==> config.mk <==
export PLATFORM = ihp-sg13g2
export DESIGN_NAME = ysyx_22040931_bpu
export DESIGN_NICKNAME = d
export VERILOG_FILES = /design/src/rtl/ysyx_22040931_bpu_pkg.sv /design/src/rtl/ysyx_22040931_bpu_sat_ctr2.sv /design/src/rtl/ysyx_22040931_bpu.sv
export SDC_FILE = /design/constraint.sdc
export NUM_CORES = 2
export LEC_CHECK = 0
export BUFFER_PORTS_ARGS = -buffer_cell sg13g2_buf_1
export CAP_MARGIN = 20
export CORE_MARGIN = 25
export CORE_UTILIZATION = 48
export CTS_BUF_LIST = sg13g2_buf_4 sg13g2_buf_8
export CTS_CLUSTER_DIAMETER = 60
export DETAILED_ROUTE_END_ITERATION = 10
export PLACE_DENSITY = 0.67
export RECOVER_POWER = 25
export REMOVE_ABC_BUFFERS = 1
export SYNTH_ARGS = -nofsm -noshare
export SYNTH_HDL_FRONTEND = slang
export SYNTH_SLANG_ARGS = --single-unit
==> constraint.sdc <==
create_clock -name clk -period 2.5 [get_ports clk]
set_clock_uncertainty 0.15 [all_clocks]
set_input_delay 0.25 -clock clk [delete_from_list [all_inputs] [get_ports clk]]
set_output_delay 0.25 -clock clk [all_outputs]
set_load 0.03 [all_outputs]
==> src/rtl/ysyx_22040931_bpu_pkg.sv <==
// Shared constants for the fetch-side branch predictor: bus width,
// BTB depth and the 2-bit saturating counter encodings.
package ysyx_22040931_bpu_pkg;

    localparam int PC_BUS      = 64;
    localparam int BTB_ENTRIES = 16;

    localparam logic [1:0] CTR_SNT = 2'b00;
    localparam logic [1:0] CTR_WNT = 2'b01;
    localparam logic [1:0] CTR_WT  = 2'b10;
    localparam logic [1:0] CTR_ST  = 2'b11;

endpackage

==> src/rtl/ysyx_22040931_bpu_sat_ctr2.sv <==
// 2-bit saturating counter next-state: increments on taken, decrements on
// not-taken, clamped to strongly-not-taken / strongly-taken.
module ysyx_22040931_sat_ctr2
    import ysyx_22040931_bpu_pkg::*;
(
    input  logic [1:0] ctr,
    input  logic       taken,
    output logic [1:0] ctr_nxt
);

    always_comb begin
        // NOTE: default first so every path assigns ctr_nxt and no latch is inferred.
        ctr_nxt = ctr;
        if (taken) begin
            if (ctr != CTR_ST) ctr_nxt = ctr + 2'd1;
        end else begin
            if (ctr != CTR_SNT) ctr_nxt = ctr - 2'd1;
        end
    end

endmodule

==> src/rtl/ysyx_22040931_bpu.sv <==
// Direct-mapped BTB with 2-bit counters: registered next-PC guess for IF,
// trained by resolved B-type outcomes from EX.
module ysyx_22040931_bpu
    import ysyx_22040931_bpu_pkg::*;
#(
    parameter int ENTRIES = BTB_ENTRIES,
    parameter int IDX_W   = 4,
    parameter int TAG_W   = 8,
    parameter int PC_W    = PC_BUS
) (
    input  logic            clk,
    input  logic            rst_n,
    input  logic            req_valid,
    input  logic [PC_W-1:0] req_pc,
    input  logic            stall,
    input  logic            flush,
    output logic            pred_valid,
    output logic            pred_taken,
    output logic [PC_W-1:0] pred_target,
    input  logic            upd_valid,
    input  logic [PC_W-1:0] upd_pc,
    input  logic            upd_taken,
    input  logic [PC_W-1:0] upd_target
);

    logic             v_q   [ENTRIES];
    logic [1:0]       ctr_q [ENTRIES];
    logic [TAG_W-1:0] tag_q [ENTRIES];
    logic [PC_W-1:0]  tgt_q [ENTRIES];

    logic [IDX_W-1:0] req_idx, upd_idx;
    logic [TAG_W-1:0] req_tag, upd_tag;
    logic             req_hit, upd_hit, req_taken;
    logic [1:0]       upd_ctr_nxt;
    logic             pc_bits_unused;

    assign req_idx = req_pc[IDX_W+1:2];
    assign req_tag = req_pc[IDX_W+TAG_W+1:IDX_W+2];
    assign upd_idx = upd_pc[IDX_W+1:2];
    assign upd_tag = upd_pc[IDX_W+TAG_W+1:IDX_W+2];

    // Upper PC bits and the halfword offset play no part in indexing or tagging.
    assign pc_bits_unused = ^{upd_pc[PC_W-1:IDX_W+TAG_W+2], upd_pc[1:0]};

    assign req_hit   = v_q[req_idx] && (tag_q[req_idx] == req_tag);
    assign req_taken = req_hit && ctr_q[req_idx][1];
    assign upd_hit   = v_q[upd_idx] && (tag_q[upd_idx] == upd_tag);

    ysyx_22040931_sat_ctr2 u_sat_ctr2 (
        .ctr     (ctr_q[upd_idx]),
        .taken   (upd_taken),
        .ctr_nxt (upd_ctr_nxt)
    );

    // NOTE: sequential state uses non-blocking assignments so a same-edge
    // lookup reads the pre-update entry, which is exactly the no-bypass rule.
    always_ff @(posedge clk or negedge rst_n) begin
        if (!rst_n) begin
            for (int i = 0; i < ENTRIES; i++) begin
                v_q[i]   <= 1'b0;
                ctr_q[i] <= CTR_WNT;
            end
        end else if (upd_valid) begin
            if (upd_hit) begin
                ctr_q[upd_idx] <= upd_ctr_nxt;
            end else if (upd_taken) begin
                v_q[upd_idx]   <= 1'b1;
                ctr_q[upd_idx] <= CTR_WT;
            end
        end
    end

    // NOTE: tag/target storage is left unreset; v_q masks it until first allocation.
    always_ff @(posedge clk) begin
        if (upd_valid && upd_taken) begin
            tag_q[upd_idx] <= upd_tag;
            tgt_q[upd_idx] <= upd_target;
        end
    end

    // Flush outranks stall; stall freezes every prediction register.
    always_ff @(posedge clk or negedge rst_n) begin
        if (!rst_n) begin
            pred_valid  <= 1'b0;
            pred_taken  <= 1'b0;
            pred_target <= '0;
        end else if (flush) begin
            pred_valid <= 1'b0;
        end else if (!stall) begin
            if (req_valid) begin
                pred_valid  <= 1'b1;
                pred_taken  <= req_taken;
                pred_target <= req_taken ? tgt_q[req_idx] : req_pc + PC_W'(4);
            end else begin
                pred_valid <= 1'b0;
            end
        end
    end

endmodule

==> results.json <==
{
  "hold_violations": 0,
  "yosysTopAreaCellShare_pct": 56.5,
  "overflow": 0,
  "remaining_drc_errors": 0,
  "syn_avg_cell_area_um2": 27.8,
  "tns_ns": 0,
  "synth-seq-cells": 1266,
  "core_area_um2": 227000,
  "p_leak_nw": 6990,
  "area_growth_pct": 18.6,
  "dr.pass1.iters": 4,
  "vias": 36400,
  "path_buf_inv": 6,
  "die_h_um": 528,
  "ioPinCount": 265,
  "cp_max_fo": 6,
  "wl_um": 235000,
  "clock_sinks": 1266,
  "critPathLaunch": "req_pc[40]",
  "worstHoldStart": "req_pc[44]",
  "ant_nets": 0,
  "setup_viol": 0,
  "layout_setup_ws_ns": 0.0237,
  "status": "finished, violations left",
  "pre_cts_ws_ns": -0.276,
  "start_kind": "input port",
  "worst_pin_slew_ns": 0.577,
  "n_tap_cell": 0,
  "clock_path_buffers": 4,
  "finalNonFillerCells": 5959,
  "layout_commonest_cell": "mux2_1",
  "grt_usage_pct": 10.6,
  "grt_pass1_wl_um": 337000,
  "dieArea_um2": 279000,
  "cp-end-kind": "flop",
  "fin_area_um2": 130000,
  "hp-class": "in2reg",
  "wire_per_inst_um": 39.4,
  "initial_core_util_pct": 48.3,
  "drive_gt1_share_pct": 8.69,
  "antenna_cells": 0,
  "drt-initial-drc-count": 1756,
  "grt_antenna_before_repair": 7,
  "critPathRequiredTime_ns": 2.71,
  "placed_cells": 5575,
  "gp_congestion": 0.506,
  "die_width_um": 528,
  "slowest_stage": "dlygate4sd3_1",
  "synth_cells": 3954,
  "clock_latency_ns": 0.49,
  "cp.arrival_ns": 2.69,
  "synth-seq-area-share_pct": 56.5,
  "clkTransAtPathRegs_ns": 0.03,
  "synth.largest_area_cell": "dfrbpq_1",
  "cts_buffers": 219,
  "maxCapViolCount": 0,
  "power.density_nw_per_um2": 399,
  "via_per_inst": 6.11,
  "cts.htree.levels": 5,
  "cts_tree": "done",
  "yosys_warnings": 1,
  "wl_metal2_um": 117000,
  "cpLargestDelayFamily": "buffers and inverters",
  "final_util_pct": 57.3,
  "grt_pass1_vias": 39900,
  "syn_area_um2": 110000,
  "grt_max_degree": 17,
  "finalCriticalPeriod_ns": 2.48,
  "critPathMaxStageDelay_ns": 0.38,
  "finalCritPeriodShare_pct": 99.1,
  "worstReg2RegStart": "tag_q[12][1]",
  "portBuffers": 212,
  "peakVddDrop_mv": 9.17,
  "netlist_top_cells_area": "dfrbpq_1 56%, mux2_1 21%, mux4_1 14%",
  "crit_chain": "dlygate4sd3_1 -> buf_1 -> and4_1 -> nand3_1 -> buf_4 -> buf_1 -> or4_1 -> nor4_2 -> buf_8 -> nand4_1 -> nor2_1 -> xnor2_1 -> o21ai_1 -> dlygate4sd3_1",
  "cts_root_buffer": "buf_8",
  "fill_cells": 11100,
  "final_cell_mix": "1266 x mux2_1, 1263 x dfrbpq_1, 1152 x tiehi",
  "dr_wl_metal3_um": 114000,
  "maxSlewViolCount": 0,
  "postPlaceCellArea_um2": 123000,
  "violations": "max-fanout violations",
  "route.metal4.wl_um": 2880,
  "slew_headroom_pct": 77.0,
  "drv_fanout": 1,
  "hpwlAfterDp_um": 179000,
  "yosys_most_used_dff": "dfrbpq_1",
  "ys_types": 35,
  "max_freq_mhz": 404,
  "nets": 6100,
  "path_class": "in2reg",
  "fp-row-count": 126
}
power by group:
group | internal, mW | switching [mW]
Clock | 7.03 | 5.45
Combinational | 3.58 | 2.17
Sequential | 32.2 | 1.50
stage by stage:
| step | hold slack, ns | power, mW |
|---|---|---|
| floorplan | 0.113 | 37.4 |
| global placement | 0.130 | 39.4 |
| detailed placement | 0.131 | 39.6 |
| CTS | 0.0155 | 52.0 |
| global route | 0.00666 | 53.5 |
| finish | 0.0797 | 52.0 |
kinds of logic after synthesis:
group	after synthesis	synth area share, %
buffers and inverters	517	4.07
multiplexers	1667	34.8
flip-flops	1266	56.5
XOR/XNOR	75	0.991
other	1	0.00661
AND/OR/NAND/NOR	292	2.39
AO/OA/AOI/OAI	136	1.26
cells in the mapped netlist (6+ instances only):
library cell	number
buf_1	248
nor2_1	59
nor3_1	22
xor2_1	23
nand2_1	79
a22oi_1	33
nand4_1	20
a21o_1	19
a21oi_1	12
nand3b_1	6
and4_1	7
buf_4	34
buf_8	14
o21ai_1	68
mux4_1	401
and2_1	23
mux2_1	1266
nand3_1	36
dfrbpq_1	1266
buf_2	157
nand2b_1	8
inv_1	62
xnor2_1	52
per-layer routing:
| layer | vias to the layer above | GRT usage (%) | part of all wire, % |
|---|---|---|---|
| Metal4 | 17 | 0.0472 | 1.2 |
| Metal5 | - | 0 | 0.056 |
| Metal3 | 391 | 18.9 | 49 |
| Metal1 | 18800 | - | - |
| Metal2 | 17200 | 24.0 | 50 |
path summary, 6_finish.rpt:
path,to,slack [ns],depth (start not counted)
worst min-delay path,pred_target[44],0.08,4
min in group asynchronous,pred_target[63],0.25,2
worst max-delay path,pred_target[63],0.02,14
worst max register to register,pred_target[59],0.15,13
max in group asynchronous,pred_target[15],1.36,3
worst min register to register,pred_target[8],0.14,2
state kept, by name (all words and copies together), names as in the netlist:
register,flops
ctr_q,32
tgt_q,1024
pred_target,64
tag_q,128
v_q,16
pred_taken,1
pred_valid,1
worst reg2reg max path, stage by stage (launching register included):
cell           delay [ns]
dfrbpq_1             0.22
mux4_1               0.20
mux2_1               0.12
mux2_1               0.13
xnor2_1              0.11
nor4_2               0.19
buf_2                0.13
nand3_1              0.14
buf_8                0.12
buf_2                0.09
buf_8                0.10
o21ai_1              0.10
o21ai_1              0.06
dlygate4sd3_1        0.37
layout make-up:
cell class	count	area (µm²)	share of cell area (%)
Multi-Input combinational cell	2170	43400	33.3
Sequential cell	1266	62000	47.6
Tie cell	1152	8360	6.42
Timing Repair Buffer	1030	10400	7.96
Clock inverter	43	288	0.221
Inverter	62	337	0.259
Clock buffer	236	5570	4.27
repair_timing:
action	4_1_cts	5_1_grt
endpoints found under the hold margin	686	0
gates resized for setup	0	9
hold buffers	100	0
setup buffers	0	6
setup endpoints to repair	0	4
Note: power is estimated with default switching activity, not from simulation.
